File: src/rtl/divider_scheduler.sv
`default_nettype none
// ============================================================================
// divider_scheduler : round-robin sharing of one pipelined divider with tag
//   tracking, flush and drain. Optional macro: DIV_SCHED_DIVZERO_BYPASS_EN
// Revision: 1.0
// ============================================================================
module divider_scheduler #(
    parameter int DATA_LEN    = 32,
    parameter int NUM_REQ     = 4,
    parameter int DIV_LATENCY = 16
) (
    input  logic                        clk,
    input  logic                        reset_n,
    input  logic [NUM_REQ-1:0]          req_valid,
    input  logic [NUM_REQ*DATA_LEN-1:0] req_a,
    input  logic [NUM_REQ*DATA_LEN-1:0] req_b,
    output logic [NUM_REQ-1:0]          req_ready,
    output logic                        rsp_valid,
    output logic [$clog2(NUM_REQ)-1:0]  rsp_id,
    output logic [DATA_LEN-1:0]         rsp_result,
    output logic                        rsp_divzero,
    input  logic                        flush,
    input  logic                        drain,
    output logic                        drained,
    output logic                        busy,
    output logic                        div_reset,
    output logic [DATA_LEN-1:0]         div_a,
    output logic [DATA_LEN-1:0]         div_b,
    input  logic [DATA_LEN-1:0]         div_result
);
    localparam int ID_W = $clog2(NUM_REQ);
    // Slot 0 travels alongside div_a/div_b; slot TAIL lines up with div_result.
    localparam int TAIL = DIV_LATENCY;

    typedef enum logic [1:0] {
        ST_RUN   = 2'd0,
        ST_DRAIN = 2'd1,
        ST_FLUSH = 2'd2
    } state_t;

    state_t              r_state;
    state_t              w_state_nxt;
    logic [ID_W-1:0]     r_last_grant;
    logic [NUM_REQ-1:0]  w_grant;
    logic [ID_W-1:0]     w_grant_id;
    logic [ID_W-1:0]     w_idx;
    logic                w_handshake;
    logic [DATA_LEN-1:0] w_op_a;
    logic [DATA_LEN-1:0] w_op_b;
    logic [DATA_LEN-1:0] w_issue_b;
    logic                w_divzero;

    logic                r_div_reset;
    logic [DATA_LEN-1:0] r_div_a;
    logic [DATA_LEN-1:0] r_div_b;
    logic [TAIL:0]       r_tag_vld;
    logic [TAIL:0]       r_tag_dz;
    logic [ID_W-1:0]     r_tag_id [0:TAIL];
    logic                r_rsp_valid;
    logic [ID_W-1:0]     r_rsp_id;
    logic [DATA_LEN-1:0] r_rsp_result;
    logic                r_rsp_divzero;

    // Walk from lowest to highest priority so the nearest requester after
    // r_last_grant is the final (winning) assignment.
    always_comb begin
        w_grant    = '0;
        w_grant_id = '0;
        w_idx      = '0;
        for (int k = NUM_REQ; k >= 1; k--) begin
            w_idx = ID_W'((int'(r_last_grant) + k) % NUM_REQ);
            if (req_valid[w_idx]) begin
                w_grant        = '0;
                w_grant[w_idx] = 1'b1;
                w_grant_id     = w_idx;
            end
        end
    end

    always_ff @(posedge clk or negedge reset_n) begin
        if (!reset_n) begin
            r_state <= ST_RUN;
        end else begin
            r_state <= w_state_nxt;
        end
    end

    always_comb begin
        w_state_nxt = r_state;
        req_ready   = '0;
        if (flush) begin
            w_state_nxt = ST_FLUSH;
        end else if (drain) begin
            w_state_nxt = ST_DRAIN;
        end else begin
            w_state_nxt = ST_RUN;
        end
        if (r_state == ST_RUN && !flush) begin
            req_ready = w_grant;
        end
    end

    assign w_handshake = |req_ready;
    assign w_op_a      = req_a[w_grant_id*DATA_LEN +: DATA_LEN];
    assign w_op_b      = req_b[w_grant_id*DATA_LEN +: DATA_LEN];

`ifdef DIV_SCHED_DIVZERO_BYPASS_EN
    assign w_divzero = (w_op_b == '0);
    assign w_issue_b = w_divzero ? DATA_LEN'(1) : w_op_b;
`else
    assign w_divzero = 1'b0;
    assign w_issue_b = w_op_b;
`endif

    always_ff @(posedge clk or negedge reset_n) begin
        if (!reset_n) begin
            r_last_grant  <= ID_W'(NUM_REQ - 1);
            r_div_reset   <= 1'b1;
            r_div_a       <= '0;
            r_div_b       <= '0;
            r_tag_vld     <= '0;
            r_tag_dz      <= '0;
            for (int i = 0; i <= TAIL; i++) begin
                r_tag_id[i] <= '0;
            end
            r_rsp_valid   <= 1'b0;
            r_rsp_id      <= '0;
            r_rsp_result  <= '0;
            r_rsp_divzero <= 1'b0;
        end else begin
            r_div_reset <= flush;
            r_div_a     <= w_handshake ? w_op_a : '0;
            r_div_b     <= w_handshake ? w_issue_b : '0;
            if (w_handshake) begin
                r_last_grant <= w_grant_id;
            end
            r_tag_vld   <= flush ? '0 : {r_tag_vld[TAIL-1:0], w_handshake};
            r_tag_dz    <= {r_tag_dz[TAIL-1:0], w_handshake & w_divzero};
            r_tag_id[0] <= w_grant_id;
            for (int i = 1; i <= TAIL; i++) begin
                r_tag_id[i] <= r_tag_id[i-1];
            end
            // A result reaching the tail on the flush edge is dropped as well.
            r_rsp_valid <= r_tag_vld[TAIL] && !flush;
            if (r_tag_vld[TAIL] && !flush) begin
                r_rsp_id      <= r_tag_id[TAIL];
                r_rsp_result  <= r_tag_dz[TAIL] ? '1 : div_result;
                r_rsp_divzero <= r_tag_dz[TAIL];
            end
        end
    end

    assign busy        = (|r_tag_vld) | r_rsp_valid;
    assign drained     = (r_state == ST_DRAIN) && !busy;
    assign div_reset   = r_div_reset;
    assign div_a       = r_div_a;
    assign div_b       = r_div_b;
    assign rsp_valid   = r_rsp_valid;
    assign rsp_id      = r_rsp_id;
    assign rsp_result  = r_rsp_result;
    assign rsp_divzero = r_rsp_divzero;

endmodule
`default_nettype wire

File: config.mk
export PLATFORM = asap7
export DESIGN_NAME = divider_scheduler
export DESIGN_NICKNAME = d
export VERILOG_FILES = /design/src/rtl/divider_scheduler.sv
export SDC_FILE = /design/constraint.sdc
export NUM_CORES = 1
export LEC_CHECK = 0
export ABC_AREA = 1
export BUFFER_PORTS_ARGS = -buffer_cell BUFx4_ASAP7_75t_R
export CORE_UTILIZATION = 33
export CORNER = TC
export DETAILED_ROUTE_END_ITERATION = 8
export SLEW_MARGIN = 20
export SYNTH_ARGS = -nofsm -noshare
export SYNTH_HDL_FRONTEND = slang
export SYNTH_SLANG_ARGS = --single-unit
File: constraint.sdc
# times in ps, capacitances in fF
create_clock -name clk -period 1100 [get_ports clk]
set_input_delay 220 -clock clk [delete_from_list [all_inputs] [get_ports clk]]
set_output_delay 220 -clock clk [all_outputs]
set_load 2 [all_outputs]
File: asap7_excerpts/config.mk
# Excerpt of asap7/config.mk
# A value set with ?= is a default, which the design's own settings replace.
export DONT_USE_CELLS          = *x1p*_ASAP7* *xp*_ASAP7*
export DONT_USE_CELLS          += SDF* ICG*
export IO_PLACER_H             ?= M4
export IO_PLACER_V             ?= M5
export MIN_ROUTING_LAYER       ?= M2
export MIN_CLK_ROUTING_LAYER   ?= M4
export MAX_ROUTING_LAYER       ?= M7
File: asap7_excerpts/tech.lef
# Excerpt of asap7/lef/asap7_tech_1x_201209.lef
LAYER M1
  TYPE ROUTING ;
  DIRECTION VERTICAL ;
  PITCH 0.036 ;
  WIDTH 0.018 ;
END M1
LAYER M2
  TYPE ROUTING ;
  DIRECTION HORIZONTAL ;
  WIDTH 0.018 ;
  PITCH 0.045 0.036 ;
END M2
LAYER M3
  TYPE ROUTING ;
  DIRECTION VERTICAL ;
  PITCH 0.036 ;
  WIDTH 0.018 ;
END M3
LAYER M4
  TYPE ROUTING ;
  DIRECTION HORIZONTAL ;
  PITCH 0.048 ;
  WIDTH 0.024 ;
END M4
LAYER M5
  TYPE ROUTING ;
  DIRECTION VERTICAL ;
  PITCH 0.048 ;
  WIDTH 0.024 ;
END M5
LAYER M6
  TYPE ROUTING ;
  DIRECTION HORIZONTAL ;
  PITCH 0.064 ;
  WIDTH 0.032 ;
END M6
LAYER M7
  TYPE ROUTING ;
  DIRECTION VERTICAL ;
  PITCH 0.064 ;
  WIDTH 0.032 ;
  TYPE ROUTING ;
  DIRECTION VERTICAL ;
END M7
# Excerpt of asap7/lef/asap7sc7p5t_28_R_1x_220121a.lef
SITE asap7sc7p5t
  CLASS CORE ;
  SIZE 0.054 BY 0.270 ;
END asap7sc7p5t
File: asap7_excerpts/setRC.tcl
# Excerpt of asap7/setRC.tcl
# Resistance in kohm and capacitance in fF, per um of wire. Final timing uses extracted values instead.
set_layer_rc -layer M2 -resistance 4.62311E-02 -capacitance 1.84542E-01
set_layer_rc -layer M3 -resistance 3.63251E-02 -capacitance 1.53955E-01
set_layer_rc -layer M4 -resistance 2.03083E-02 -capacitance 1.89434E-01
set_layer_rc -layer M5 -resistance 1.93005E-02 -capacitance 1.71593E-01
set_layer_rc -layer M6 -resistance 1.18619E-02 -capacitance 1.76146E-01
set_layer_rc -layer M7 -resistance 1.25311E-02 -capacitance 1.47030E-01
set_wire_rc -signal -resistance 3.23151E-02 -capacitance 1.73323E-01
set_wire_rc -clock -resistance 5.13971E-02 -capacitance 1.44549E-01
File: asap7_excerpts/cells.lib
/* Parts of the Liberty data used for synthesis and timing (excerpt, values as in the source).
   Cells: for some kinds of gate, the type with the most total area after synthesis of the first
   run. It also covers part of the worst setup path after synthesis of the first run. Some of that
   path's arcs have their delay table, with only the index points near the path's slews and loads.
   Of an arc's conditions, only those that set its delay on the path are kept. All files have the
   units and conditions of the first. Other cells, attributes and tables are omitted. */
/* asap7/lib/NLDM/asap7sc7p5t_AO_RVT_TT_nldm_211120.lib.gz */
library (asap7sc7p5t_AO_RVT_TT_nldm_211120) {
  delay_model : table_lookup;
  capacitive_load_unit (1,ff);
  leakage_power_unit : "1pW";
  time_unit : "1ps";
  voltage_unit : "1V";
  nom_temperature : 25;
  nom_voltage : 0.7;
  operating_conditions (PVT_0P7V_25C) {
    process : 1;
    temperature : 25;
    voltage : 0.7;
  }
  cell (AOI21x1_ASAP7_75t_R) {
    area : 0.11664;
    leakage_power () {
      value : 126.959;
    }
    pin (Y) {
      direction : output;
      function : "(!A1 * !B) + (!A2 * !B)";
    }
    pin (A1) {
      direction : input;
      capacitance : 1.11252;
      rise_capacitance : 1.09883;
      fall_capacitance : 1.11252;
    }
    pin (A2) {
      direction : input;
      capacitance : 0.963289;
      rise_capacitance : 0.963289;
      fall_capacitance : 0.962465;
    }
    pin (B) {
      direction : input;
      capacitance : 1.13437;
      rise_capacitance : 1.13437;
      fall_capacitance : 1.1324;
    }
  }
}
/* asap7/lib/NLDM/asap7sc7p5t_INVBUF_RVT_TT_nldm_220122.lib.gz */
library (asap7sc7p5t_INVBUF_RVT_TT_nldm_211120) {
  lu_table_template (delay_template_7x7_x1) {
    variable_1 : input_net_transition;
    variable_2 : total_output_net_capacitance;
  }
  cell (BUFx2_ASAP7_75t_R) {
    area : 0.0729;
    pin (Y) {
      direction : output;
      function : "A";
      timing () {
        related_pin : "A";
        timing_sense : positive_unate;
        timing_type : combinational;
        cell_fall (delay_template_7x7_x1) {
          index_1 ("5, 10, 20");
          index_2 ("5.76, 11.52, 23.04");
          values ( \
            "26.7805, 36.4587, 55.2937", \
            "28.4881, 38.1668, 57.0363", \
            "32.0155, 41.7962, 60.6564" \
          );
        }
      }
    }
    pin (A) {
      direction : input;
      capacitance : 0.534279;
      rise_capacitance : 0.534279;
      fall_capacitance : 0.53423;
    }
  }
  cell (INVx1_ASAP7_75t_R) {
    area : 0.04374;
    pin (Y) {
      direction : output;
      function : "!A";
      timing () {
        related_pin : "A";
        timing_sense : negative_unate;
        timing_type : combinational;
        cell_rise (delay_template_7x7_x1) {
          index_1 ("20, 40, 80");
          index_2 ("0.72, 1.44, 2.88, 5.76");
          values ( \
            "11.5932, 15.2686, 21.1646, 32.4575", \
            "15.6899, 20.6986, 28.2361, 39.9619", \
            "21.0838, 28.1233, 38.7407, 54.3196" \
          );
        }
      }
    }
    pin (A) {
      direction : input;
      capacitance : 0.619928;
      rise_capacitance : 0.619928;
      fall_capacitance : 0.619647;
    }
  }
}
/* asap7/lib/NLDM/asap7sc7p5t_OA_RVT_TT_nldm_211120.lib.gz */
library (asap7sc7p5t_OA_RVT_TT_nldm_211120) {
  lu_table_template (delay_template_7x7_x1) {
    variable_1 : input_net_transition;
    variable_2 : total_output_net_capacitance;
  }
  cell (OAI21x1_ASAP7_75t_R) {
    area : 0.11664;
    leakage_power () {
      value : 140.085;
    }
    pin (Y) {
      direction : output;
      function : "(!A1 * !A2) + (!B)";
      timing () {
        related_pin : "B";
        timing_sense : negative_unate;
        timing_type : combinational;
        when : "(!A1 * A2)";
        cell_fall (delay_template_7x7_x1) {
          index_1 ("10, 20");
          index_2 ("1.44, 2.88");
          values ( \
            "11.8825, 16.1018", \
            "15.0063, 19.373" \
          );
        }
      }
    }
    pin (A1) {
      direction : input;
      capacitance : 1.1124;
      rise_capacitance : 1.1124;
      fall_capacitance : 1.09705;
    }
    pin (A2) {
      direction : input;
      capacitance : 0.952497;
      rise_capacitance : 0.952497;
      fall_capacitance : 0.952422;
    }
    pin (B) {
      direction : input;
      capacitance : 1.25069;
      rise_capacitance : 1.24855;
      fall_capacitance : 1.25069;
    }
  }
}
/* asap7/lib/NLDM/asap7sc7p5t_SEQ_RVT_TT_nldm_220123.lib */
library (asap7sc7p5t_SEQ_RVT_TT_nldm_220123) {
  cell (DFFASRHQNx1_ASAP7_75t_R) {
    area : 0.37908;
    leakage_power () {
      value : 288.555;
    }
    pin (QN) {
      direction : output;
      function : "IQN";
    }
    pin (CLK) {
      direction : input;
      capacitance : 0.462899;
      rise_capacitance : 0.462899;
      fall_capacitance : 0.461096;
    }
    pin (D) {
      direction : input;
      capacitance : 0.561679;
      rise_capacitance : 0.561679;
      fall_capacitance : 0.558755;
    }
    pin (RESETN) {
      direction : input;
      capacitance : 0.73979;
      rise_capacitance : 0.73979;
      fall_capacitance : 0.737324;
    }
    pin (SETN) {
      direction : input;
      capacitance : 1.07945;
      rise_capacitance : 1.07724;
      fall_capacitance : 1.07945;
    }
    ff (IQN,IQNN) {
      clear : "!SETN";
      clocked_on : "CLK";
      next_state : "!D";
      preset : "!RESETN";
    }
  }
}
/* asap7/lib/NLDM/asap7sc7p5t_SIMPLE_RVT_TT_nldm_211120.lib.gz */
library (asap7sc7p5t_SIMPLE_RVT_TT_nldm_211120) {
  lu_table_template (delay_template_7x7_x1) {
    variable_1 : input_net_transition;
    variable_2 : total_output_net_capacitance;
  }
  cell (AND3x1_ASAP7_75t_R) {
    area : 0.08748;
    pin (Y) {
      direction : output;
      function : "(A * B * C)";
      timing () {
        related_pin : "A";
        timing_sense : positive_unate;
        timing_type : combinational;
        cell_rise (delay_template_7x7_x1) {
          index_1 ("10, 20");
          index_2 ("0.72, 1.44, 2.88");
          values ( \
            "23.199, 27.0287, 33.423", \
            "26.0651, 29.7847, 36.242" \
          );
        }
      }
    }
    pin (A) {
      direction : input;
      capacitance : 0.589755;
      rise_capacitance : 0.589102;
      fall_capacitance : 0.589755;
    }
    pin (B) {
      direction : input;
      capacitance : 0.553015;
      rise_capacitance : 0.553015;
      fall_capacitance : 0.541101;
    }
    pin (C) {
      direction : input;
      capacitance : 0.55229;
      rise_capacitance : 0.55229;
      fall_capacitance : 0.539277;
    }
  }
  cell (NAND2x1_ASAP7_75t_R) {
    area : 0.08748;
    leakage_power () {
      value : 91.2355;
    }
    pin (Y) {
      direction : output;
      function : "(!A) + (!B)";
    }
    pin (A) {
      direction : input;
      capacitance : 0.990183;
      rise_capacitance : 0.990183;
      fall_capacitance : 0.953971;
    }
    pin (B) {
      direction : input;
      capacitance : 0.990331;
      rise_capacitance : 0.988843;
      fall_capacitance : 0.990331;
    }
  }
  cell (NOR2x1_ASAP7_75t_R) {
    area : 0.08748;
    leakage_power () {
      value : 82.0628;
    }
    pin (Y) {
      direction : output;
      function : "(!A * !B)";
      timing () {
        related_pin : "B";
        timing_sense : negative_unate;
        timing_type : combinational;
        cell_rise (delay_template_7x7_x1) {
          index_1 ("10, 20, 40, 80");
          index_2 ("0.72, 1.44, 2.88");
          values ( \
            "9.71345, 12.7294, 18.3724", \
            "12.2779, 15.8252, 21.623", \
            "15.6756, 20.4139, 27.8606", \
            "19.9003, 26.358, 36.3008" \
          );
        }
      }
    }
    pin (A) {
      direction : input;
      capacitance : 1.00136;
      rise_capacitance : 0.963743;
      fall_capacitance : 1.00136;
    }
    pin (B) {
      direction : input;
      capacitance : 1.01718;
      rise_capacitance : 1.01718;
      fall_capacitance : 1.01471;
    }
  }
  cell (OR3x1_ASAP7_75t_R) {
    area : 0.08748;
    pin (Y) {
      direction : output;
      function : "(A) + (B) + (C)";
      timing () {
        related_pin : "C";
        timing_sense : positive_unate;
        timing_type : combinational;
        cell_fall (delay_template_7x7_x1) {
          index_1 ("20, 40");
          index_2 ("0.72, 1.44, 2.88");
          values ( \
            "31.1625, 34.7543, 40.6799", \
            "34.8504, 38.4776, 44.4442" \
          );
        }
      }
    }
    pin (A) {
      direction : input;
      capacitance : 0.591509;
      rise_capacitance : 0.591509;
      fall_capacitance : 0.589412;
    }
    pin (B) {
      direction : input;
      capacitance : 0.553062;
      rise_capacitance : 0.541743;
      fall_capacitance : 0.553062;
    }
    pin (C) {
      direction : input;
      capacitance : 0.553348;
      rise_capacitance : 0.540973;
      fall_capacitance : 0.553348;
    }
  }
}
# Word level (Yosys, flattened, before mapping)
# Index checks and enable logic that the tools add are counted.
totals:
  regBits: 155
  in_bits: 296
  out_inout_bits: 107
  wordCells: 84
classes:
  addsub: 4
  magnitude_cmp: 8
  n_eq_ne: 1
  shift: 2
  n_mux: 30
  bitwise_logic: 1
  reduce_logical: 12
ops:
  columns: ["op", "n"]
  rows:
  - ["$shiftx A128 B8 Y32", 2]
  - ["$mux W32", 2]
  - ["$mux W4", 5]
  - ["$mux W17", 1]
  - ["$reduce_or A17 Y1", 1]
  - ["$lt A2 B3 Y1 const B", 4]
  - ["$mux W2", 5]
  - ["$mux W1", 9]
  - ["$bmux W1 S2", 4]
  - ["$demux W1 S2", 4]
  - ["$ge A2 B1 Y1 const B", 4]
  - ["$logic_and A1 B1 Y1", 7]
  - ["$add A2 B1 Y2 const B", 2]
  - ["$add A2 B2 Y2 const B", 2]
  - ["$reduce_or A4 Y1", 1]
  - ["$eq A2 B1 Y1 const B", 1]
  - ["$logic_not A1 Y1", 2]
  - ["$logic_not A2 Y1", 1]
  - ["$or A1 B1 Y1", 1]

# Logic depth before layout (Yosys ltp)
# Gate-level depths: netlist of the first run.
depth:
  depth_word: 12
  ltp_mapped: 14
  depth_no_buf: 12

# Worst setup path before layout of the first run
# No wires, ideal clock.
synth_path:
  kind: "input to output"
  startpoint: "in flush"
  endpoint: "out req_ready[0]"
  t_arrival_ps: 386.1
  path_slack_ps: 493.9
  cell_stages: 7
  path_cell_list: "BUFx2 OR3x1 BUFx2 NOR2x1 AND3x1 OAI21x1 INVx1"
synth_via:
  elab_chain_len: 3
synth_lines:
  columns: ["element", "line", "source"]
  rows:
  - ["start, declared", "22", "input logic flush,"]
  - ["$logic_not A1 Y1", "98", "if (r_state == ST_RUN && !flush) begin"]
  - ["$logic_and A1 B1 Y1", "98", null]
  - ["$mux W4", "98", null]
  - ["end, declared", "17", "output logic [NUM_REQ-1:0] req_ready,"]
# No other way between the ends.

# Final worst setup path of the first run
layout_path:
  startpoint: "reg r_last_grant[0]"
  endpoint: "out req_ready[2]"
layout_via:
  elab_chain_len: 10
  elab_cells_between_ends: 37
layout_lines:
  columns: ["element", "line", "source"]
  rows:
  - ["start, declared", "43", "logic [ID_W-1:0] r_last_grant;"]
  - ["start signal, assigned", "117", "r_last_grant <= ID_W'(NUM_REQ - 1);"]
  - ["start signal, assigned", "135", "r_last_grant <= w_grant_id;"]
  - ["$add A2 B1 Y2", "71", "w_idx = ID_W'((int'(r_last_grant) + k) % NUM_REQ);"]
  - ["$lt A2 B3 Y1 (implied by the code) / $ge A2 B1 Y1 (equally long branches)", "74", "w_grant[w_idx] = 1'b1;"]
  - ["$logic_and A1 B1 Y1 (implied by the code)", "74", null]
  - ["$mux W1 (implied by the code)", "74", null]
  - ["$demux W1 S2", "74", null]
  - ["$mux W4 (3 in series)", "72", "if (req_valid[w_idx]) begin"]
  - ["$mux W4 (*)", "72", null]
  - ["$mux W4 (*)", "98", null]
# Mark *: on every way between the ends. The rest lies on a longest branch, timed or not. The select of a mux whose other input is x is not followed.

# Cells and area after synthesis of the first run, for the excerpt's cell types
synth_cells_by_type:
  columns: ["cell", "n", "area_um2"]
  rows:
  - ["DFFASRHQNx1", 155, 58.757]
  - ["OAI21x1", 141, 16.446]
  - ["AOI21x1", 137, 15.980]
  - ["NAND2x1", 145, 12.685]
  - ["NOR2x1", 130, 11.372]
  - ["INVx1", 145, 6.342]
  - ["BUFx2", 51, 3.718]
  - ["AND3x1", 7, 0.612]
  - ["OR3x1", 1, 0.087]
  - ["types not in the excerpt (22)", 157, 19.712]
  - ["all cells", 1069, 145.713]

# Worst setup path after synthesis of the first run, arc by arc
# No wires, ideal clock.
synth_launch:
  kind: "input to output"
  port_arrival_ps: 220.0
synth_path_arcs:
  columns: ["cell", "pins", "edges", "input_slew_ps", "fanout", "load_cap_fF", "cell_delay_ps"]
  rows:
  - ["BUFx2", "A->Y", "fall->fall", 0.0, 10, 9.10, 30.7]
  - ["OR3x1", "C->Y", "fall->fall", 34.5, 1, 0.53, 32.9]
  - ["BUFx2", "A->Y", "fall->fall", 11.0, 6, 6.00, 29.3]
  - ["NOR2x1", "B->Y", "fall->rise", 24.4, 1, 0.59, 12.3]
  - ["AND3x1", "A->Y", "rise->rise", 14.4, 1, 1.25, 27.2]
  - ["OAI21x1", "B->Y", "rise->fall", 17.5, 2, 1.87, 15.5]
  - ["INVx1", "A->Y", "fall->rise", 22.1, 1, 2.00, 18.2]
synth_path_end:
  t_arrival_ps: 386.1
  required_ps: 880.0
  path_slack_ps: 493.9

==> results of run 1 <==
through the flow:
| step | utilization, % | hold slack (ps) | power (W) | cell area [um2] | worst slack [ps] |
|---|---|---|---|---|---|
| after global routing | 45.9 | 39.8 | 0.00145 | 200 | 412 |
| after CTS | 45.6 | 38.9 | 0.00137 | 198 | 371 |
| after global placement | 44.1 | 46.7 | 0.00121 | 192 | 402 |
| after detailed placement | 44.1 | 46.9 | 0.00122 | 192 | 395 |
| after floorplan | - | 46.6 | 0.00107 | 152 | 494 |
| final | 45.9 | 39.4 | 0.00138 | 200 | 433 |
critical path: cells and delay by family, from the launching register on:
kind | cells | cell delay, ps
flip-flops | 1 | 90
AO/OA/AOI/OAI | 3 | 46
buffers and inverters | 3 | 102
AND/OR/NAND/NOR | 5 | 115
power by group through the flow:
stage | registers [W] | logic, W | clock network [W]
3_3_place_gp | 0.000247 | 0.000963 | 0
4_1_cts | 0.000243 | 0.000969 | 0.000161
5_1_grt | 0.000242 | 0.00104 | 0.000167
3_5_place_dp | 0.000247 | 0.000969 | 0
6_report | 0.000239 | 0.000985 | 0.000158
2_1_floorplan | 0.000238 | 0.000831 | 0
placed cells by master (no fill, tap or decap), types with 20 or more instances in the layout:
master | netlist | layout
INVx1 | 145 | 144
NAND2x1 | 145 | 145
AO21x1 | 36 | 36
NOR2x2 | 66 | 66
NOR2x1 | 130 | 130
BUFx10 | 0 | 20
OAI21x1 | 141 | 141
DFFASRHQNx1 | 155 | 155
BUFx4 | 2 | 402
AOI21x1 | 137 | 137
TIEHIx1 | 1 | 155
Yosys cell counts, drive strengths merged:
library cell / number / area, um2
XOR2: 1 / 0.175
INV: 148 / 6.63
AND3: 7 / 0.612
NAND2: 147 / 13.0
OR2: 1 / 0.0875
NOR2: 196 / 21.0
AOI22: 1 / 0.146
OA21: 3 / 0.306
BUF: 78 / 7.42
AOI21: 137 / 16.0
AND4: 7 / 0.714
AND2: 2 / 0.233
OAI21: 141 / 16.4
NAND3: 4 / 0.642
TIEHI: 1 / 0.0437
NOR3: 1 / 0.160
DFFASRHQN: 155 / 58.8
OR3: 1 / 0.0875
AO21: 37 / 3.25
TIELO: 1 / 0.0437
state kept, by name, summed over array words and instances (netlist names):
signal / flops
div_a: 32
div_b: 32
div_reset: 1
r_last_grant: 2
r_state: 2
r_tag_id: 34
r_tag_vld: 17
rsp_id: 2
rsp_result: 32
rsp_valid: 1
worst max-delay path by stage:
stage	start	to	slack (ps)	cells past startpoint
floorplan	flush	req_ready[0]	494	7
global placement	req_valid[0]	div_b[14]	402	13
detailed placement	req_valid[0]	div_a[6]	395	13
CTS	r_last_grant[0]	req_ready[2]	371	9
global route	r_last_grant[0]	req_ready[2]	412	11
finish	r_last_grant[0]	req_ready[2]	433	11
cell families (layout without fill, tap and decap cells):
family | Yosys count | count (layout) | synth area share (%)
XOR/XNOR | 1 | 1 | 0.120
AND/OR/NAND/NOR | 366 | 366 | 25.1
AO/OA/AOI/OAI | 319 | 319 | 24.8
other | 2 | 156 | 0.0600
buffers and inverters | 226 | 600 | 9.65
flip-flops | 155 | 155 | 40.3
cell type report:
| cell class | instances | area (um2) | area share [%] |
|---|---|---|---|
| Tie cell | 156 | 6.82 | 3.41 |
| Sequential cell | 155 | 58.8 | 29.4 |
| Inverter | 148 | 6.66 | 3.33 |
| Clock inverter | 12 | 2.51 | 1.25 |
| Clock buffer | 20 | 3.85 | 1.92 |
| Tap cell | 154 | 4.49 | 2.24 |
| Timing Repair Buffer | 420 | 44.2 | 22.1 |
| Multi-Input combinational cell | 686 | 72.8 | 36.4 |
metal layers:
metal	share of wire, %	routed length [um]
M2	35	1400
M3	44	1750
M4	14	568
M5	7.2	290
M6	0	0
M7	0	0
==> PnR_summary.wiki, run 1 <==
{| class="wikitable"
! Metric !! Value
|-
| Placed Cells || roughly 1,700
|-
| Hold-fix buffers at CTS || 0
|-
| Gate count after technology mapping || roughly 1,100
|-
| Wire length of the first global-routing pass || a little over 6 mm
|-
| Kind of critical path || reg2out
|-
| Worst-case register-to-register setup slack || 470 ps
|-
| CP max stage delay || roughly 90 ps
|-
| Required time of the worst setup path || 880 ps
|-
| Power density relative to cell area || a little under 7000 mW/mm2
|-
| Cell breakdown of the critical path || BUFx6f, BUFx6f, NOR2x2, NAND2x1, NAND2x1, NOR2x1, NAND3x1, AOI21x1, OAI21x1, AOI21x1, BUFx4
|-
| Final routed wire length divided by cell count || ~2.3 um
|-
| Critical Path Slowest Stage Cell || DFFASRHQNx1
|-
| Row count || 77
|-
| Sum of negative setup slack || 0 ps
|-
| Static Leakage || between 100 and 150 nW
|-
| Die area || 530 um2
|-
| Number of CTS-inserted buffers || 17
|-
| Clock tree from TritonCTS || built
|-
| Total global routing overflow || 0
|-
| Pre-Repair DR Iteration Count || 4
|-
| Chip Height || around 23 um
|-
| End of the worst register-to-register path || div_a[8]
|-
| Switching share of total power || a little over half
|-
| Combined area of all synthesized cells || 146 um2
|-
| Critical Path Fanout Max || 10
|-
| Clock network latency to the later pin of the worst-skew pair || between 80 and 90 ps
|-
| Part of the cycle the worst path needs || approximately 61%
|-
| Final estimated routing congestion in global placement || 0.553
|-
| Hold Vio Cnt, Final || 0
|-
| Initial DRC count || 211
|-
| Count of buffers added by post-CTS timing repair for setup || 0
|-
| CTS Root Cell || BUFx4
|-
| Cell-internal power || about 0.00064 W
|-
| Clock period minus worst slack || 667 ps
|-
| Reg2Reg Launch Point || r_last_grant[0]
|-
| Die boundary width || ~23 um
|-
| Final antenna-violating net count || 0
|-
| Fillers || 2,228
|-
| Effective utilization at floorplan || 33.5%
|-
| Part of the total power dissipated in the clock network || 11.5%
|-
| Count of clock tree sinks || 155
|-
| Final cell count without fillers || about 1,800
|-
| M4 Track Usage GR || 5.80%
|-
| Sequential power share || ~17%
|-
| Critical path data arrival time || approximately 450 ps
|-
| HPWL reported at the end of detailed placement || between 3 and 4 mm
|-
| WHS Path Cells || 1
|-
| P&R area growth vs syn || 37.3%
|-
| Resized Gates After CTS || 0
|-
| Number of top-level design ports || between 400 and 500
|-
| Worst Reg-to-Reg Cells || 14
|-
| NetSw || between 0.0007 and 0.0008 W
|-
| Total routing usage reported by global routing || a little under a tenth
|-
| Warning count from the yosys run || 1
|-
| Max Cap Viol || 0
|-
| Endpoint class of the critical path || output port
|-
| Total Wirelength || roughly 4.0 mm
|-
| Worst vdd rail ir drop || between 0.003 and 0.004 V
|-
| Kind of start point of the critical path || register
|-
| Placeable core area || about 440 um2
|-
| Peak Freq || 1500 MHz
|-
| Slew at the pin closest to its max-slew limit || between 200 and 250 ps
|-
| Hold Path Origin || r_tag_id[19]
|-
| Routed vias || approximately 11,000
|-
| Cell variety after synth || 31
|-
| Maximum clock path buffer count || 2
|-
| Total number of H-tree levels || 4
|-
| Final worst clock skew || 6.40 ps
|-
| Seq cells post-synth || about 160
|-
| Hold path endpoint || r_tag_id[17]
|-
| Final antenna diode count || 0
|-
| HP Class || reg2reg
|-
| Layer carrying the most global-route usage || M2
|-
| RSZ-0062 raised after global routing || false
|-
| Vias per cell || 6.35
|-
| Number of nets in the layout || about 1,900
|-
| Portion of the post-synthesis area used by sequential elements || between 40% and 50%
|-
| Synthesized area divided by synthesized cell count || approximately 0.14 um2
|-
| M2 demand-to-capacity share in global routing || between 10% and 20%
|-
| Count of input and output buffers || ~400
|-
| Clk slew on worst S/H paths || between 15 and 20 ps
|-
| Relative contribution of combinational cells to total power || 71.2%
|-
| Rel. slew slack || between 20% and 30%
|-
| Pin count of the biggest net entering global routing || 96
|-
| Run status || finished clean
|-
| Vias in the first global route || about 11,000
|-
| M3 Use GR || between 10% and 20%
|-
| Final setup violation count || 0
|-
| Share of layout cells above drive strength 1 || about 33%
|-
| Drc violations || 0
|-
| Final max-slew violation count || 0
|}
(Power assumes the default switching activity.)
==> run 2, diff against run 1 <==
--- a/config.mk
+++ b/config.mk
@@ -5,7 +5,7 @@
 export SDC_FILE = /design/constraint.sdc
 export NUM_CORES = 1
 export LEC_CHECK = 0
-export ABC_AREA = 1
+export ABC_AREA = 0
 export BUFFER_PORTS_ARGS = -buffer_cell BUFx4_ASAP7_75t_R
 export CORE_UTILIZATION = 33
 export CORNER = TC
==> constraint.sdc (replaced) <==
# times in ps, capacitances in fF
create_clock -name clk -period 610 [get_ports clk]
set_input_delay 122 -clock clk [delete_from_list [all_inputs] [get_ports clk]]
set_output_delay 122 -clock clk [all_outputs]
set_load 2 [all_outputs]
==> PnR_summary.wiki, run 2 <==
{| class="wikitable"
! Metric !! Value
|-
| Run status || finished clean
|-
| Slew at the pin closest to its max-slew limit || roughly 220 ps
|-
| Combined area of all synthesized cells || approximately 120 um2
|-
| Endpoint class of the critical path || output port
|-
| Clock tree from TritonCTS || built
|-
| Critical path data arrival time || 385 ps
|-
| Clk slew on worst S/H paths || approximately 20 ps
|-
| Part of the cycle the worst path needs || between 80% and 90%
|-
| Static Leakage || roughly 140 nW
|-
| Max reg flops || 34
|-
| Reg with most FFs || r_tag_id
|-
| Clock network latency to the later pin of the worst-skew pair || a little under 90 ps
|-
| Max Cap Viol || 0
|-
| Cell variety after synth || 31
|-
| Count of clock tree sinks || 155
|-
| Cell type with the largest total area after synthesis || DFFASRHQNx1
|-
| Total global routing overflow || 0
|-
| Sum of negative setup slack || 0 ps
|-
| Number of nets in the layout || 1,576
|-
| Final estimated routing congestion in global placement || roughly 0.57
|-
| Synthesized area divided by synthesized cell count || 0.155 um2
|-
| Number of top-level design ports || roughly 400
|-
| Critical Path Fanout Max || 15
|-
| Kind of start point of the critical path || register
|-
| Count of input and output buffers || between 400 and 500
|-
| M2 layer wirelength in the final routing || ~1.2 mm
|-
| Pre-Repair DR Iteration Count || 4
|-
| Top cells by instance count after synthesis || DFFASRHQNx1 (155), INVx1 (142), AO21x1 (96)
|-
| Power density relative to cell area || about 6400 mW/mm2
|-
| Number of CTS-inserted buffers || 17
|-
| M3 WL || approximately 1.5 mm
|-
| Worst-case register-to-register setup slack || about 130 ps
|-
| Total number of H-tree levels || 4
|-
| Most common library cell in the layout ignoring fill and taps || BUFx4
|-
| HP Class || reg2reg
|-
| Cell breakdown of the critical path || AND2x2, OR3x1, NAND2x1, AND2x2, BUFx4
|-
| Chip Height || about 21 um
|-
| Critical Path Slowest Stage Cell || DFFASRHQNx1
|-
| Row count || 69
|-
| Most common cell in the netlist || DFFASRHQNx1
|-
| P&R area growth vs syn || 45.0%
|-
| Yosys top cell area share || between 40% and 50%
|-
| Portion of the post-synthesis area used by sequential elements || roughly 50%
|-
| Pin count of the biggest net entering global routing || between 60 and 70
|-
| Kind of critical path || reg2out
|-
| Leading cell types in the layout, fill and taps excluded || BUFx4 (402), DFFASRHQNx1 (155), TIEHIx1 (155)
|-
| Seq cells post-synth || between 150 and 200
|-
| Total Wirelength || roughly 3.7 mm
|-
| Sequential power share || 29.4%
|-
| NetSw || approximately 0.00040 W
|-
| RSZ-0062 raised after global routing || false
|-
| Cell types with the largest area share after synthesis || DFFASRHQNx1 (50%), AO222x2 (9.6%), AND2x4 (7.5%), AO21x1 (7.1%), AND5x1 (6.5%)
|-
| Final setup violation count || 0
|-
| Routed vias || a little under 10,000
|-
| Final antenna-violating net count || 0
|-
| Part of the total power dissipated in the clock network || 25.6%
|-
| Hold-fix buffers at CTS || 0
|-
| Hold Vio Cnt, Final || 0
|-
| HPWL reported at the end of detailed placement || between 2 and 3 mm
|-
| Cell-internal power || about 0.0007 W
|-
| Warning count from the yosys run || 1
|-
| Clock period minus worst slack || just over 500 ps
|-
| Count of buffers added by post-CTS timing repair for setup || 0
|-
| Resized Gates After CTS || 0
|-
| Wire length of the first global-routing pass || between 5 and 6 mm
|-
| Rel. slew slack || 29.9%
|-
| Post-synthesis async set-or-reset flop share || 100%
|-
| Total routing usage reported by global routing || 10.0%
|-
| Vias in the first global route || between 9,000 and 10,000
|-
| Vias per cell || roughly 7
|-
| CTS Root Cell || BUFx4
|-
| Total design power || approximately 0.0011 W
|-
| Most numerous cell on the critical path || AND2x2
|-
| Relative contribution of combinational cells to total power || 45.0%
|-
| Final worst clock skew || 6.91 ps
|-
| Gate count after technology mapping || 761
|-
| Main synth FF type || DFFASRHQNx1
|-
| Share of layout cells above drive strength 1 || between 40% and 50%
|-
| Required time of the worst setup path || around 490 ps
|-
| CP max stage delay || ~95 ps
|-
| Maximum clock path buffer count || 2
|-
| Initial DRC count || around 210
|-
| M4 wire len || 552 um
|-
| Placeable core area || approximately 350 um2
|-
| Effective utilization at floorplan || 33.6%
|-
| Final max-slew violation count || 0
|-
| Die area || 437 um2
|-
| Drc violations || 0
|-
| Worst vdd rail ir drop || approximately 0.0021 V
|-
| Final antenna diode count || 0
|-
| Die boundary width || 20.9 um
|-
| Final routed wire length divided by cell count || approximately 2.6 um
|-
| Switching share of total power || 36.0%
|-
| Peak Freq || 1970 MHz
|}
run 2: cell types whose count changed in the layout (fill, tap and decap cells not counted), sizes merged, moves of 59 or more:
cell / before / now
AOI21: 137 / 1
NOR2: 196 / 18
AND2: 2 / 98
AO222: 0 / 65
AO21: 37 / 96
OAI21: 141 / 2
AND5: 0 / 66
NAND2: 147 / 5
run 2: routing by layer:
metal / global-route usage (%) / vias to the layer above / share of wire [%]
M4: 6.63 / 266 / 15
M7: 0 / - / 0
M6: 0 / 4 / 0
M1: - / 3562 / -
M2: 20.2 / 5167 / 34
M3: 17.2 / 726 / 40
M5: 6.20 / 4 / 11
run 2: per-stage QoR:
stage,worst slack (ps),hold WS [ps],area [um2],instances,utilization (%)
global placement,155,46.9,164,1399,46.8
global route,88.4,42.3,171,1431,48.7
CTS,102,41.7,171,1431,48.7
detailed placement,150,47.0,164,1399,46.8
finish,103,39.6,171,1431,48.7
floorplan,242,46.6,125,915,-
run 2: worst paths after layout:
kind                                  from             end  cells past startpoint
max                        r_last_grant[0]    req_ready[0]                      5
min                            r_tag_id[5]     r_tag_id[3]                      1
max reg2reg                r_last_grant[1]       div_a[25]                      7
min reg2reg                    r_tag_id[5]     r_tag_id[3]                      1
max in group asynchronous          reset_n        div_a[7]                      2
min in group asynchronous          reset_n  rsp_result[14]                      1
run 2: power by group through the flow:
stage	registers (W)	clock network, W	logic [W]
global placement	0.000329	0	0.000494
CTS	0.000324	0.000286	0.000497
global route	0.000325	0.000296	0.000518
detailed placement	0.000329	0	0.000497
floorplan	0.000321	0	0.000409
finish	0.000323	0.000281	0.000495
run 2: logic make-up (layout without fill, tap and decap cells):
| group | after synthesis | in the layout | share of synthesized area (%) |
|---|---|---|---|
| AOI/OAI and AO/OA | 182 | 182 | 18.9 |
| buffers and inverters | 216 | 594 | 11.2 |
| DFF | 155 | 155 | 49.8 |
| other | 2 | 156 | 0.0741 |
| and+or+nand+nor | 206 | 206 | 20.0 |
run 2: cell type report:
type                            instances  area [um2]
Fill cell                            1803         180
Sequential cell                       155        58.8
Multi-Input combinational cell        388        45.9
Timing Repair Buffer                  418        42.6
Tie cell                              156        6.82
Inverter                              144        6.36
Tap cell                              138        4.02
Clock buffer                           18        3.57
Clock inverter                         14        3.09
run 2: critical path, delay by kind of cell (launching register included):
kind | cells | cell delay (ps)
buf+inv | 1 | 25
flops | 1 | 95
simple gates | 4 | 177
==> run 3, diff against run 2 <==
==> constraint.sdc (replaced) <==
# times in ps, capacitances in fF
create_clock -name clk -period 463 [get_ports clk]
set_input_delay 92.6 -clock clk [delete_from_list [all_inputs] [get_ports clk]]
set_output_delay 92.6 -clock clk [all_outputs]
set_load 2 [all_outputs]
==> PnR_summary.wiki, run 3 (synthesis results as in run 2) <==
{| class="wikitable"
! Metric !! Value
|-
| Run status || finished clean
|-
| Leading cell types in the layout, fill and taps excluded || BUFx4 (402), DFFASRHQNx1 (155), TIEHIx1 (155)
|-
| Final antenna-violating net count || 0
|-
| Count of clock tree sinks || 155
|-
| Final routed wire length divided by cell count || between 2 and 3 um
|-
| Final worst clock skew || 7.55 ps
|-
| Routed vias || between 9,000 and 10,000
|-
| Total Wirelength || approximately 3.6 mm
|-
| Die boundary width || 20.9 um
|-
| Vias per cell || between 6 and 7
|-
| Rel. slew slack || between 20% and 30%
|-
| HP Class || in2async
|-
| Reg2Reg Launch Point || r_last_grant[1]
|-
| Clk slew on worst S/H paths || about 18 ps
|-
| End of the worst register-to-register path || div_b[0]
|-
| Final setup violation count || 0
|-
| Sum of negative setup slack || 0 ps
|-
| Power density relative to cell area || around 8400 mW/mm2
|-
| Effective utilization at floorplan || about a third
|-
| Worst vdd rail ir drop || ~0.0029 V
|-
| Hold_ws || 21.2 ps
|-
| Clock period minus worst slack || about 440 ps
|-
| Part of the cycle the worst path needs || ~94%
|-
| Critical path data arrival time || about 340 ps
|-
| Most common library cell in the layout ignoring fill and taps || BUFx4
|-
| Endpoint class of the critical path || output port
|-
| Drc violations || 0
|-
| Share of layout cells above drive strength 1 || 49.3%
|-
| Reg with most FFs || r_tag_id
|-
| Kind of critical path || reg2out
|-
| Pre-Repair DR Iteration Count || 4
|-
| Maximum clock path buffer count || 2
|-
| Total design power || 0.00144 W
|-
| Row count || 69
|-
| Worst-case register-to-register setup slack || approximately 49 ps
|-
| Number of nets in the layout || around 1,600
|-
| CP max stage delay || 94 ps
|-
| Wire length of the first global-routing pass || approximately 5.3 mm
|-
| Clock network latency to the later pin of the worst-skew pair || approximately 87 ps
|-
| Critical Path Fanout Max || 8
|-
| Total routing usage reported by global routing || 9.89%
|-
| Count of buffers added by post-CTS timing repair for setup || 0
|-
| Peak Freq || 2290 MHz
|-
| Number of CTS-inserted buffers || 17
|-
| Number of top-level design ports || between 400 and 500
|-
| Chip Height || approximately 21 um
|-
| Clock tree from TritonCTS || built
|-
| Fillers || between 1,500 and 2,000
|-
| HPWL reported at the end of detailed placement || ~2.8 mm
|-
| Final antenna diode count || 0
|-
| Count of input and output buffers || between 400 and 500
|-
| Resized Gates After CTS || 0
|-
| Total global routing overflow || 0
|-
| Required time of the worst setup path || 370 ps
|-
| Slew at the pin closest to its max-slew limit || 234 ps
|-
| Max Cap Viol || 0
|-
| Final cell count without fillers || 1,439
|-
| Worst Reg-to-Reg Cells || 7
|-
| Placeable core area || about 350 um2
|-
| Final max-slew violation count || 0
|-
| Static Leakage || about 140 nW
|-
| Hold-fix buffers at CTS || 0
|-
| CTS Root Cell || BUFx4
|-
| Most numerous cell on the critical path || AND2x2
|-
| Cell breakdown of the critical path || AND2x2, OR3x1, NAND2x1, AND2x2, BUFx4
|-
| RSZ-0062 raised after global routing || false
|-
| P&R area growth vs syn || 44.4%
|-
| Total number of H-tree levels || 4
|-
| Vias in the first global route || roughly 9,300
|-
| Die area || 437 um2
|-
| Critical Path Slowest Stage Cell || DFFASRHQNx1
|-
| Pin count of the biggest net entering global routing || 68
|-
| Hold Vio Cnt, Final || 0
|-
| Placed Cells || between 1,000 and 1,500
|-
| Final estimated routing congestion in global placement || between 0.5 and 0.6
|-
| Kind of start point of the critical path || register
|-
| Post-Route Utilization || a little under 50%
|-
| Initial DRC count || 293
|-
| Max reg flops || 34
|}
[run 3: layout make-up]
class / instances / area, um2 / share of cell area, %
clock buffer: 24 / 4.24 / 2.49
clock inverter: 8 / 0.714 / 0.419
sequential: 155 / 58.8 / 34.5
tie: 156 / 6.82 / 4.01
tap: 138 / 4.02 / 2.36
multi-input combinational: 388 / 45.9 / 26.9
timing repair buffer: 426 / 43.5 / 25.5
inverter: 144 / 6.36 / 3.73
[run 3: how the worst max path moves through the flow]
| stage | startpoint | slack, ps | end | depth (start not counted) |
|---|---|---|---|---|
| floorplan | req_valid[3] | 133 | div_a[10] | 8 |
| global placement | req_valid[3] | 73 | r_last_grant[0] | 9 |
| detailed placement | req_valid[3] | 71 | r_last_grant[0] | 9 |
| CTS | r_last_grant[0] | 29 | req_ready[0] | 5 |
| global route | r_last_grant[0] | 17 | req_ready[0] | 5 |
| finish | r_last_grant[0] | 27 | req_ready[0] | 5 |
[run 3: layer usage]
layer,global-route usage (%),routed length (um)
M6,0,0
M3,16.7,1450
M7,0,0
M4,6.54,556
M5,6.23,400
M2,20.2,1210
[run 3: power by group]
| part | internal (W) | switching, W | total [W] |
|---|---|---|---|
| Sequential | 0.000395 | 0.0000285 | 0.000424 |
| Combinational | 0.000358 | 0.000308 | 0.000666 |
| Clock | 0.000193 | 0.000154 | 0.000347 |
[run 3: critical path, delay by kind of cell, from the launching register on]
kind / cells / cell delay, ps
buf+inv: 1 / 24
simple gates: 4 / 136
flops: 1 / 94
[run 3: through the flow]
step           cell area [um2]  worst slack (ps)
4_1_cts                    170              28.7
6_report                   170              26.6
3_5_place_dp               165              71.3
5_1_grt                    170              17.1
3_3_place_gp               165              72.8
2_1_floorplan              125               133
